$ cat config.mk
export PLATFORM = ihp-sg13g2
export DESIGN_NAME = enduro_fifo_wr_arb
export DESIGN_NICKNAME = d
export VERILOG_FILES = /design/src/rtl/enduro_fifo_wr_arb.sv
export SDC_FILE = /design/constraint.sdc
export NUM_CORES = 1
export LEC_CHECK = 0
export BUFFER_PORTS_ARGS = -buffer_cell sg13g2_buf_4
export CORE_MARGIN = 24
export CORE_UTILIZATION = 38
export CTS_CLUSTER_SIZE = 5
export DETAILED_ROUTE_END_ITERATION = 16
export PLACE_DENSITY = 0.85
export SKIP_LAST_GASP = 1
export SLEW_MARGIN = 30
export SYNTH_ARGS = -nofsm -noshare
export SYNTH_HDL_FRONTEND = slang
export SYNTH_SLANG_ARGS = --single-unit
$ cat constraint.sdc
create_clock -name s_axis_clk -period 1.22 [get_ports s_axis_clk]
set_input_delay 0.122 -clock s_axis_clk [delete_from_list [all_inputs] [get_ports s_axis_clk]]
set_output_delay 0.122 -clock s_axis_clk [all_outputs]
set_load 0.01 [all_outputs]
$ cat src/rtl/enduro_fifo_wr_arb.sv
// Round-robin, burst-based arbiter sharing the enduro FIFO write port among NUM_CH AXI-Stream sources.
// Define ENDURO_FIFO_ARB_PKT_LOCK_EN to hold each grant until tlast (no MAX_BURST limit).
module enduro_fifo_wr_arb #(
    parameter int NUM_CH     = 4,
    parameter int DATA_WIDTH = 32,
    parameter int MAX_BURST  = 16,
    localparam int CH_W      = (NUM_CH > 1) ? $clog2(NUM_CH) : 1,
    localparam int CNT_W     = $clog2(MAX_BURST + 1)
) (
    input  logic                         s_axis_clk,
    input  logic                         s_axis_aresetn,
    input  logic [NUM_CH*DATA_WIDTH-1:0] ch_tdata,
    input  logic [NUM_CH-1:0]            ch_tvalid,
    input  logic [NUM_CH-1:0]            ch_tlast,
    output logic [NUM_CH-1:0]            ch_tready,
    output logic [DATA_WIDTH-1:0]        fifo_wr_data,
    output logic                         fifo_inc_wr_pointer,
    input  logic                         fifo_full_ff,
    input  logic                         fifo_almost_full_ff,
    output logic [CH_W-1:0]              grant_ch,
    output logic                         busy
);

    typedef enum logic {
        ST_IDLE = 1'b0,
        ST_XFER = 1'b1
    } state_t;

    state_t              r_state;
    state_t              w_next_state;
    logic [CH_W-1:0]     r_grant_ch;
    logic [CH_W-1:0]     r_last_grant;
    logic [CNT_W-1:0]    r_beat_cnt;
    logic [CNT_W-1:0]    w_cnt_next;
    logic [CH_W-1:0]     w_sel_ch;
    logic                w_sel_valid;
    logic [CH_W:0]       w_rr_sum;
    logic                w_grant_load;
    logic                w_ready_grant;
    logic                w_beat;
    logic                w_last_beat;
    logic                w_exit;
    logic [DATA_WIDTH-1:0] w_ch_data [NUM_CH];

    for (genvar gi = 0; gi < NUM_CH; gi++) begin : g_unpack
        assign w_ch_data[gi] = ch_tdata[gi*DATA_WIDTH +: DATA_WIDTH];
    end

    // Search last_grant+1 .. last_grant+NUM_CH; the conditional subtract keeps non-power-of-two NUM_CH correct.
    always_comb begin
        // NOTE: every always_comb output gets a default first so no path leaves it unassigned (no latch).
        w_sel_valid = 1'b0;
        w_sel_ch    = '0;
        w_rr_sum    = '0;
        for (int off = 1; off <= NUM_CH; off++) begin
            w_rr_sum = {1'b0, r_last_grant} + (CH_W+1)'(off);
            if (w_rr_sum >= (CH_W+1)'(NUM_CH))
                w_rr_sum = w_rr_sum - (CH_W+1)'(NUM_CH);
            if (!w_sel_valid && ch_tvalid[w_rr_sum[CH_W-1:0]]) begin
                w_sel_valid = 1'b1;
                w_sel_ch    = w_rr_sum[CH_W-1:0];
            end
        end
    end

    assign w_ready_grant = (r_state == ST_XFER) && !fifo_full_ff;
    assign w_beat        = w_ready_grant && ch_tvalid[r_grant_ch];
    assign w_last_beat   = w_beat && ch_tlast[r_grant_ch];
    assign w_grant_load  = (r_state == ST_IDLE) && w_sel_valid && !fifo_almost_full_ff;

`ifdef ENDURO_FIFO_ARB_PKT_LOCK_EN
    assign w_exit     = w_last_beat;
    assign w_cnt_next = (&r_beat_cnt) ? r_beat_cnt : r_beat_cnt + CNT_W'(1);
`else
    logic [CNT_W:0] w_cnt_inc;
    assign w_cnt_inc  = {1'b0, r_beat_cnt} + (CNT_W+1)'(1);
    assign w_exit     = w_last_beat || (w_beat && (w_cnt_inc == (CNT_W+1)'(MAX_BURST)));
    assign w_cnt_next = w_cnt_inc[CNT_W-1:0];
`endif

    always_comb begin
        ch_tready = '0;
        if (w_ready_grant)
            ch_tready[r_grant_ch] = 1'b1;
    end

    always_comb begin
        w_next_state = r_state;
        case (r_state)
            ST_IDLE: if (w_grant_load) w_next_state = ST_XFER;
            ST_XFER: if (w_exit)       w_next_state = ST_IDLE;
            default:                   w_next_state = ST_IDLE;
        endcase
    end

    always_ff @(posedge s_axis_clk or negedge s_axis_aresetn) begin
        if (!s_axis_aresetn) begin
            // NOTE: sequential state uses non-blocking assignment so every register samples pre-edge values.
            r_state      <= ST_IDLE;
            r_grant_ch   <= '0;
            r_last_grant <= CH_W'(NUM_CH - 1);
            r_beat_cnt   <= '0;
        end else begin
            r_state <= w_next_state;
            if (w_grant_load) begin
                r_grant_ch   <= w_sel_ch;
                r_last_grant <= w_sel_ch;
                r_beat_cnt   <= '0;
            end else if (w_beat) begin
                r_beat_cnt   <= w_cnt_next;
            end
        end
    end

    assign fifo_inc_wr_pointer = w_beat;
    assign fifo_wr_data        = w_ch_data[r_grant_ch];
    assign grant_ch            = r_grant_ch;
    assign busy                = (r_state == ST_XFER);

endmodule

======== Word level (Yosys, flattened, before mapping) ========
Index checks and enable logic that the tools add are counted.
word-level totals
  output and inout port bits .............. 40
  register bits after elaboration ......... 10
  bits of input ports ..................... 140
  word-level logic and storage cells ...... 79
operators by class
  reductions and logical operators ........ 17
  magnitude comparators ................... 11
  eq/ne operators ......................... 1
  muxes and demuxes ....................... 35
  bitwise operators ....................... 2
  add/subtract/negate cells ............... 9
operator list
  operator             count
  $bmux 32 s2          1
  $mux 32              2
  $mux 2               8
  $ge 3x3->1 const B   5
  $lt 2x3->1 const B   5
  $mux 1               13
  $bmux 1 s2           6
  $logic_and 1x1->1    10
  $mux 5               2
  $sub 2x1->2 const B  4
  $add 2x2->3 const B  2
  $add 5x1->6 const B  1
  $eq 6x5->1 const B   1
  $logic_not 1->1      5
  $mux 4               1
  $add 2x1->3 const B  1
  $add 2x3->3 const B  1
  $not 2->3            1
  $demux 1 s2          1
  $ge 2x1->1 const B   1
  $pmux 1 s2           1
  $reduce_bool 2->1    1
  $logic_or 1x1->1     1
  $not 1->1            1

======== Longest topological paths before layout ========
Gate-level depths: netlist (run 1).
  depth after elaboration ................. 19
  mapped depth ............................ 5

======== Least setup slack after synthesis (run 1) ========
No wires, ideal clock.
  kind .................................... flip-flop to flip-flop
  start point ............................. register r_grant_ch[1] (netlist: grant_ch[1])
  end point ............................... register r_beat_cnt[4]
  path buffers ............................ 1
  setup time .............................. 122 ps
  clock period less this slack ............ 1004 ps
  stages on the path, launching flop included .. 6
  arrival ................................. 882 ps
  required time ........................... 1098 ps
  setup slack ............................. 216 ps
  path through ............................ dfrbpq_1 -> buf_16 -> mux2_1 -> nor2b_1 -> o21ai_1 -> mux2_1
on the way
  longest elaborated chain between the ends .. 4
ends and longest elaborated chain
  what                          line  text
  from (decl)                   31    logic [CH_W-1:0] r_grant_ch;
  from (signal assigned)        106   r_grant_ch <= w_sel_ch;
  $bmux 1 s2                    67    assign w_beat = w_ready_grant && ch_tvalid[r_grant_ch];
  $mux 1 (implied by the code)  67
  $logic_and 1x1->1             67
  $reduce_bool 2->1 (no line)   --
  to (signal assigned)          110   r_beat_cnt <= w_cnt_next;
  to (decl)                     33    logic [CNT_W-1:0] r_beat_cnt;
No other way between the ends. The select of a mux whose other input is x is not followed.
A chain may end at the register's enable or synchronous reset.

======== Worst setup path after layout (run 1) ========
  start point ............................. register r_grant_ch[0] (netlist: grant_ch[0])
  end point ............................... output fifo_wr_data[9]
on the way
  longest elaborated chain between the ends .. 4
ends and longest elaborated chain
  what                                         line  text
  $not 2->3 (implied by the code)              116   assign fifo_wr_data = w_ch_data[r_grant_ch];
  $bmux 32 s2                                  116
  $mux 32 (implied by the code) (2 in series)  116
  to (decl)                                    16    output logic [DATA_WIDTH-1:0] fifo_wr_data,
No other way between the ends. The select of a mux whose other input is x is not followed.

==> impl_metrics.toml, run 1 <==
[status]
status = "completed"

[clocking]
cts_hold_buf = 0
clkSinkCount = 10
insertion_delay_ns = 0.17
numCtsBuffers = 3
clockBufferDepth = 2
htree_levels = 1
path_clk_slew_ns = 0.04
cts_tree = "done"
root_buffer = "buf_4"

[synth]
synth_cell_types = 29
yosysTopAreaCell = "mux4_1"
synth-main-ff-cell = "dfrbpq_1"
ys_seq_area_share_pct = 18.4
synth_cells = 131
synth_compound_area_share_pct = 7.75
ys_top_cells_by_count = "mux4_1, inv_1, dfrbpq_1, nor2_1"
synth_xor_area_share_pct = 0
yosys_warnings = 1
yosysMostFrequentCell = "mux4_1"
syn-num-nets = 271
synth_top_area_share_pct = 47.2
synthMuxAreaShare_pct = 51.3
ys_seq_elements = 10
synth_area_leaders = "mux4_1, dfrbpq_1, mux2_1, inv_1, nor2_1"
syn_area_um2 = 2670
synth_comb_area_leader = "multiplexers"
avgSynthCellArea_um2 = 20.3
yosys.area_share.simple_pct = 14.4

[worst_setup_path]
cpMostUsedCell = "buf_1"
critPathKind = "reg -> out"
crit_required_ns = 1.10
slowest_delay_ns = 0.25
crit_arrival_ns = 1.05
crit_chain = "buf_1 -> buf_1 -> mux4_1 -> buf_4"
crit_path_top_delay_cell = "buf_1"
crit_path_end_kind = "output port"
cp_max_fo = 8
startpoint_type = "flop"

[hold_path]
hp-class = "in -> async"

[global_routing]
grt_antenna_before_repair = 0
grt_pass1_vias = 1943
grt_pass1_wl_mm = 17.8
grt_max_degree = 9
grt.total_usage_pct = 9.89
grt.overflow.total = 0

[die]
rows = 21
die_y_um = 132
die_area_um2 = 17400
start_util_pct = 40.2
die_w_um = 132
tap_cells = 0
coreArea_um2 = 6630
ios = 180

[power_and_ir_drop]
powerDensity_nw_per_um2 = 732
seq_power_share_pct = 18.0
ir_drop_mv = 10.9
fin_total_pwr_mw = 3.88
p_int_mw = 2.64
sw_frac_of_total_pct = 32.0
p_leak_nw = 144
comb_power_share_pct = 77.9
pwr-share-clk_pct = 4.1
p_sw_mw = 1.24

[timing]
final.period_utilization_pct = 96.5
min_period_ns = 1.18
drv_fanout = 0
fmax_mhz = 850
max-slew-margin-rel_pct = 90.0
drv_slew = 0
rsz0062_at_grt = "true"
hold_violations = 0
tightest_slew_ns = 0.250
finClkSkew_ns = 0.000257
setup_viol = 0

[detailed_routing]
routed_wl_mm = 13.1
num_vias = 1831
first_pass_iters = 4
drt-initial-drc-count = 84
vias_per_cell = 5.74
wire_per_inst_um = 41.2
metal3RoutedLength_mm = 5.18
route.layer.metal2.wl_mm = 7.67
drc = 0
wl_metal4_um = 275
antenna_left = 0

[cells_and_area]
final_layout_size_suffix_gt1_share_pct = 60.8
multi_input_area_um2 = 1960
area_growth_pct = 98.8
n_fill_cell = 266
antennaDiodeCount = 0
layout.nets = 461
finish.utilization_pct = 79.9
regArea_um2 = 490

[placed_design]
port_buffers = 179
hpwlAfterDp_mm = 12.2
globalplace.congestion = 0.670

[job]
max_cap_violations = 0
[worst paths after layout]
check	start	to	slack, ns	cells past startpoint
max	grant_ch[0]	fifo_wr_data[9]	0.04	4
min	s_axis_aresetn	r_beat_cnt[2]	0.14	1
max reg2reg	busy	r_beat_cnt[2]	0.13	5
min reg2reg	r_beat_cnt[3]	r_beat_cnt[3]	0.37	2
max in group asynchronous	s_axis_aresetn	r_last_grant[0]	0.83	2
min in group s_axis_clk	ch_tvalid[1]	r_last_grant[1]	0.18	3
[placed cells by master, fill, tap and decap left out, types with 2 or more instances in the layout]
cell type	instances
nor3_1	2
nand2_1	4
buf_1	7
nor2b_1	6
nand4_1	2
a21oi_1	6
inv_1	11
nand2b_1	2
buf_4	183
dfrbpq_1	10
o21ai_1	5
and2_1	4
nor2_1	8
a21o_1	3
nand3b_1	2
buf_2	7
mux2_1	6
nand3_1	5
a22oi_1	5
mux4_1	33
[stage by stage]
stage / hold WS, ns / std cells / worst slack (ns) / setup TNS [ns] / area (um2)
3_5_place_dp: 0.318 / 315 / 0.123 / 0 / 5230
2_1_floorplan: 0.219 / 131 / 0.216 / 0 / 2670
4_1_cts: 0.144 / 318 / 0.0125 / 0 / 5270
5_1_grt: 0.143 / 319 / -0.0229 / -0.204 / 5300
6_report: 0.145 / 319 / 0.0432 / 0 / 5300
3_3_place_gp: 0.317 / 315 / 0.126 / 0 / 5230
[logic make-up after synthesis]
kind of cell | count (synthesis)
flip-flops | 10
buffers and inverters | 21
AO/OA/AOI/OAI | 20
AND/OR/NAND/NOR | 41
multiplexers | 39
[critical path, delay by kind of cell (launching register included)]
kind / cells / cell delay [ns]
flops: 1 / 0.20
mux: 1 / 0.19
buf+inv: 3 / 0.50
[cell type report]
class | instances | share of cell area, %
multi-input combinational | 100 | 36.9
clock buffer | 3 | 0.822
sequential | 10 | 9.24
inverter | 11 | 1.13
timing repair buffer | 195 | 51.9
[registers in the layout, summed over array words and instances (netlist names)]
name,cells
grant_ch,2
r_beat_cnt,5
busy,1
r_last_grant,2
[power by group through the flow]
stage | Clock [mW] | Sequential [mW] | Combinational (mW)
final | 0.160 | 0.697 | 3.02
after detailed placement | 0 | 0.698 | 3.00
after floorplan | 0 | 0.684 | 1.83
after global placement | 0 | 0.697 | 2.98
after CTS | 0.163 | 0.695 | 3.01
after global routing | 0.174 | 0.705 | 3.17
[per-layer routing]
metal | track usage [%] | up-vias | part of all wire (%)
Metal1 | - | 943 | -
Metal2 | 26.9 | 862 | 58
Metal3 | 13.7 | 26 | 39
Metal4 | 0.605 | 0 | 2.1
Metal5 | 0 | - | 0
[what timing repair did]
| item | 4_1_cts | 5_1_grt |
|---|---|---|
| setup buffers | 0 | 1 |
| setup endpoints to repair | 20 | 30 |
| gates cloned | 0 | 0 |
| gates resized for setup | 3 | 3 |
| pin swaps | 0 | 1 |
(Power assumes the default switching activity.)
==> run 2, diff against run 1 <==
--- a/config.mk
+++ b/config.mk
@@ -6,11 +6,13 @@
 export NUM_CORES = 1
 export LEC_CHECK = 0
 export BUFFER_PORTS_ARGS = -buffer_cell sg13g2_buf_4
+export CELL_PAD_IN_SITES_DETAIL_PLACEMENT = 1
+export CELL_PAD_IN_SITES_GLOBAL_PLACEMENT = 2
 export CORE_MARGIN = 24
-export CORE_UTILIZATION = 38
+export CORE_UTILIZATION = 21
 export CTS_CLUSTER_SIZE = 5
 export DETAILED_ROUTE_END_ITERATION = 16
-export PLACE_DENSITY = 0.85
+export PLACE_DENSITY = 0.86
 export SKIP_LAST_GASP = 1
 export SLEW_MARGIN = 30
 export SYNTH_ARGS = -nofsm -noshare
==> run 2 against run 1 <==
Non-clock buffer count grew 4. Sequential power is essentially flat. Power rose by 1.4%. Routed wire length increased by 2.1%. Count of clock-buffer cells in the layout stayed put. First-iteration DRC count fell by 7.1%. Critical path type unchanged. Highest routed layer unchanged.
==> impl_metrics.toml, run 2 (synthesis gave the netlist of run 1 again) <==
[cells_and_area]
layout_commonest_cell = "buf_4"
layout.nets = 465
layout_common_cells = "buf_4, mux4_1, buf_1"
largest_register_ffs = 5
final_layout_size_suffix_gt1_share_pct = 59.8
area_growth_pct = 101
antennaDiodeCount = 0
stdcell_count = 323
top_register = "r_beat_cnt"
finish.utilization_pct = 43.4

[clocking]
numCtsBuffers = 3
insertion_delay_ns = 0.17
path_clk_slew_ns = 0.04
clockBufferDepth = 2
cts_tree = "done"
root_buffer = "buf_4"
clkSinkCount = 10
htree_levels = 1

[timing]
fmax_mhz = 848
drv_fanout = 0
drv_slew = 0
hold_ws_ns = 0.163
final.period_utilization_pct = 96.6
finClkSkew_ns = 0.000378
max-slew-margin-rel_pct = 89.1
min_period_ns = 1.18
setup_viol = 0
rsz0062_at_grt = "true"
tightest_slew_ns = 0.273
final.setup.tns_ns = 0
hold_violations = 0

[power_and_ir_drop]
p_leak_nw = 463
pwr-share-clk_pct = 4.0
seq_power_share_pct = 17.8
p_sw_mw = 1.26
powerDensity_nw_per_um2 = 735
ir_drop_mv = 8.68
p_int_mw = 2.67
sw_frac_of_total_pct = 32.1
comb_power_share_pct = 78.2
fin_total_pwr_mw = 3.93

[detailed_routing]
num_vias = 1808
antenna_left = 0
vias_per_cell = 5.60
drt-initial-drc-count = 78
wl_metal4_um = 56
metal3RoutedLength_mm = 6.23
drc = 0
wire_per_inst_um = 41.5
routed_wl_mm = 13.4
route.layer.metal2.wl_mm = 7.12
first_pass_iters = 4

[placed_design]
globalplace.congestion = 0.655
place_inst = 318
port_buffers = 179
hpwlAfterDp_mm = 12.5

[die]
tap_cells = 0
start_util_pct = 21.6
die_y_um = 161
ios = 180
die_w_um = 161
die_area_um2 = 25800
coreArea_um2 = 12300
rows = 29

[worst_setup_path]
crit_arrival_ns = 1.06
critPathKind = "reg -> out"
startpoint_type = "flop"
crit_path_end_kind = "output port"
crit_required_ns = 1.10
cp_max_fo = 8

[job]
max_cap_violations = 0

[global_routing]
grt.total_usage_pct = 6.86
grt_pass1_vias = 2079
grt_antenna_before_repair = 0
grt_pass1_wl_mm = 18.6
grt_max_degree = 9
grt.overflow.total = 0

[status]
status = "completed"

[hold_path]
hp-class = "in -> async"
[run 2: critical path: stages (launching register included)]
cell	delay, ns
dfrbpq_1	0.21
buf_4	0.15
buf_4	0.18
mux4_1	0.26
buf_4	0.09
[run 2: repair_timing]
item | CTS | global route
setup buffers | 0 | 2
endpoints found under the setup margin | 16 | 34
hold endpoints to repair | 0 | 0
pin swaps | 0 | 1
gates resized for setup | 1 | 3
hold buffers | 0 | 0
[run 2: metal layers]
metal | GRT usage, % | share of wire, % | vias to the layer above
Metal1 | - | - | 950
Metal2 | 16.8 | 53 | 844
Metal3 | 11.2 | 46 | 14
Metal4 | 0 | 0.42 | 0
Metal5 | 0 | 0 | -
[run 2: final timing paths]
kind                                  from          endpoint  slack, ns  depth (start not counted)
setup / recovery               grant_ch[1]  fifo_wr_data[10]       0.04                          4
hold / removal              s_axis_aresetn     r_beat_cnt[3]       0.16                          1
setup reg to reg                      busy     r_beat_cnt[3]       0.15                          5
hold reg to reg            r_last_grant[1]   r_last_grant[1]       0.36                          2
max in group asynchronous   s_axis_aresetn   r_last_grant[1]       0.84                          2
min in group s_axis_clk       ch_tvalid[1]   r_last_grant[1]       0.19                          3
[run 2: layout make-up]
class                   instances  area [um2]
clock buffers                   3        43.5
multi-input cells             100        1960
repair buffers                199        2800
inverters                      11        59.9
flip-flops and latches         10         490
fillers                       847        6960
[run 2: metrics by stage]
stage,area [um2],setup WS (ns)
6_report,5350,0.0414
3_3_place_gp,5270,0.142
4_1_cts,5320,-0.0192
2_1_floorplan,2670,0.216
3_5_place_dp,5270,0.109
5_1_grt,5350,-0.0303
[run 2: power by group through the flow]
| stage | registers (mW) | clock network, mW | logic, mW |
|---|---|---|---|
| 6_report | 0.700 | 0.158 | 3.07 |
| 5_1_grt | 0.721 | 0.177 | 3.25 |
| 4_1_cts | 0.703 | 0.166 | 3.08 |
| 3_5_place_dp | 0.707 | 0 | 3.07 |
| 3_3_place_gp | 0.702 | 0 | 3.04 |
| 2_1_floorplan | 0.684 | 0 | 1.83 |
==> run 3, diff against run 2 <==
==> constraint.sdc (replaced) <==
create_clock -name s_axis_clk -period 1.1 [get_ports s_axis_clk]
set_input_delay 0.11 -clock s_axis_clk [delete_from_list [all_inputs] [get_ports s_axis_clk]]
set_output_delay 0.11 -clock s_axis_clk [all_outputs]
set_load 0.01 [all_outputs]
==> run 3 against run 2 <==
Final cell count decreased by 0.62%. First-iteration DRC count rose by 2.6%. Power grew 14%. Largest power group unchanged.
==> impl_metrics.toml, run 3 (synthesis gave the netlist of run 1 again) <==
[status]
status = "completed"

[die]
start_util_pct = 21.6
die_area_um2 = 25800
die_y_um = 161
ios = 180
tap_cells = 0
rows = 29
coreArea_um2 = 12300
die_w_um = 161

[cells_and_area]
antennaDiodeCount = 0
layout.nets = 463
top_register = "r_beat_cnt"
layout_commonest_cell = "buf_4"
area_growth_pct = 103
layout_common_cells = "buf_4, mux4_1, inv_1"
largest_register_ffs = 5
final_layout_size_suffix_gt1_share_pct = 62.3

[worst_setup_path]
rr_startpoint = "grant_ch[1]"
crit_arrival_ns = 0.94
crit_required_ns = 0.99
crit_path_top_delay_cell = "mux4_1"
cpMostUsedCell = "buf_8"
crit_chain = "buf_8 -> buf_8 -> mux4_1 -> buf_4"
crit_path_end_kind = "output port"
slowest_delay_ns = 0.25
reg2regPathDepth = 5
reg2reg_to = "r_beat_cnt[2]"
critPathKind = "reg -> out"
cp_max_fo = 8
startpoint_type = "flop"
r2r_slack_ns = 0.10

[power_and_ir_drop]
ir_drop_mv = 10.8
powerDensity_nw_per_um2 = 831
p_leak_nw = 461
fin_total_pwr_mw = 4.49

[global_routing]
grt.total_usage_pct = 6.91
grt_pass1_wl_mm = 18.9
grt_antenna_before_repair = 0
grt_max_degree = 9
grt_pass1_vias = 2132
grt.overflow.total = 0

[timing]
finClkSkew_ns = 0.000877
tightest_slew_ns = 0.243
min_period_ns = 1.05
hold_ws_ns = 0.138
fmax_mhz = 952
hold_violations = 0
max-slew-margin-rel_pct = 90.3
final.setup.tns_ns = 0
drv_fanout = 0
drv_slew = 0
setup_viol = 0
layout_setup_ws_ns = 0.0491
rsz0062_at_grt = "true"
final.period_utilization_pct = 95.5

[clocking]
cts_tree = "done"
path_clk_slew_ns = 0.04
clockBufferDepth = 2
clkSinkCount = 10
numCtsBuffers = 3
insertion_delay_ns = 0.17
cts_hold_buf = 0
htree_levels = 1
root_buffer = "buf_4"

[detailed_routing]
vias_per_cell = 5.87
metal3RoutedLength_mm = 6.46
wl_metal4_um = 21
route.layer.metal2.wl_mm = 7.26
antenna_left = 0
num_vias = 1883
routed_wl_mm = 13.7
first_pass_iters = 4
drt-initial-drc-count = 80
wire_per_inst_um = 42.8
drc = 0

[placed_design]
globalplace.congestion = 0.660
dp_slack_ns = 0.0284
hpwlAfterDp_mm = 12.7
port_buffers = 179

[job]
max_cap_violations = 0

[hold_path]
hp-class = "in -> async"
## run 3: worst max-delay path by stage
| stage | start | end | slack, ns | cells after the start |
|---|---|---|---|---|
| after global routing | grant_ch[0] | fifo_wr_data[15] | -0.004 | 4 |
| final | grant_ch[1] | fifo_wr_data[16] | 0.05 | 4 |
| after CTS | busy | ch_tready[0] | 0.0009 | 5 |
| after global placement | grant_ch[1] | fifo_wr_data[4] | 0.07 | 4 |
| after floorplan | grant_ch[1] | r_beat_cnt[4] | 0.1 | 5 |
| after detailed placement | grant_ch[1] | fifo_wr_data[6] | 0.03 | 4 |
## run 3: power breakdown
part           switching [mW]  internal (mW)  total [mW]
clock                  0.0760         0.0999       0.176
sequential              0.122          0.688       0.811
combinational            1.24           2.26        3.50
total                    1.43           3.05        4.49
## run 3: what timing repair did
item | in CTS | in global routing
endpoints found under the hold margin | 0 | 0
gates resized for setup | 11 | 5
pin swaps | 1 | 0
setup buffers | 1 | 0
endpoints found under the setup margin | 32 | 24
## run 3: layer usage
metal   global-route usage [%]  vias to the layer above  share of wire (%)
Metal5                       0                        -                  0
Metal4                       0                        0               0.15
Metal3                    11.5                       12                 47
Metal2                    16.8                      920                 53
Metal1                       -                      951                  -
## run 3: worst max-delay path: cells and delay by family (launching register included)
kind / cells / cell delay, ns
buf+inv: 3 / 0.29
mux: 1 / 0.25
flops: 1 / 0.23
## run 3: final cells by class
class	count	area (um2)
fillers	841	6910
repair buffers	197	2840
multi-input cells	100	1960
flip-flops and latches	10	495
inverters	11	59.9
clock buffers	3	43.5
## run 3: per-stage QoR
stage | util (%) | area [um2] | cells
finish | 43.9 | 5400 | 321
global placement | 42.7 | 5260 | 317
global route | 43.9 | 5400 | 321
detailed placement | 42.7 | 5260 | 317
CTS | 43.6 | 5370 | 321
floorplan | - | 2670 | 131
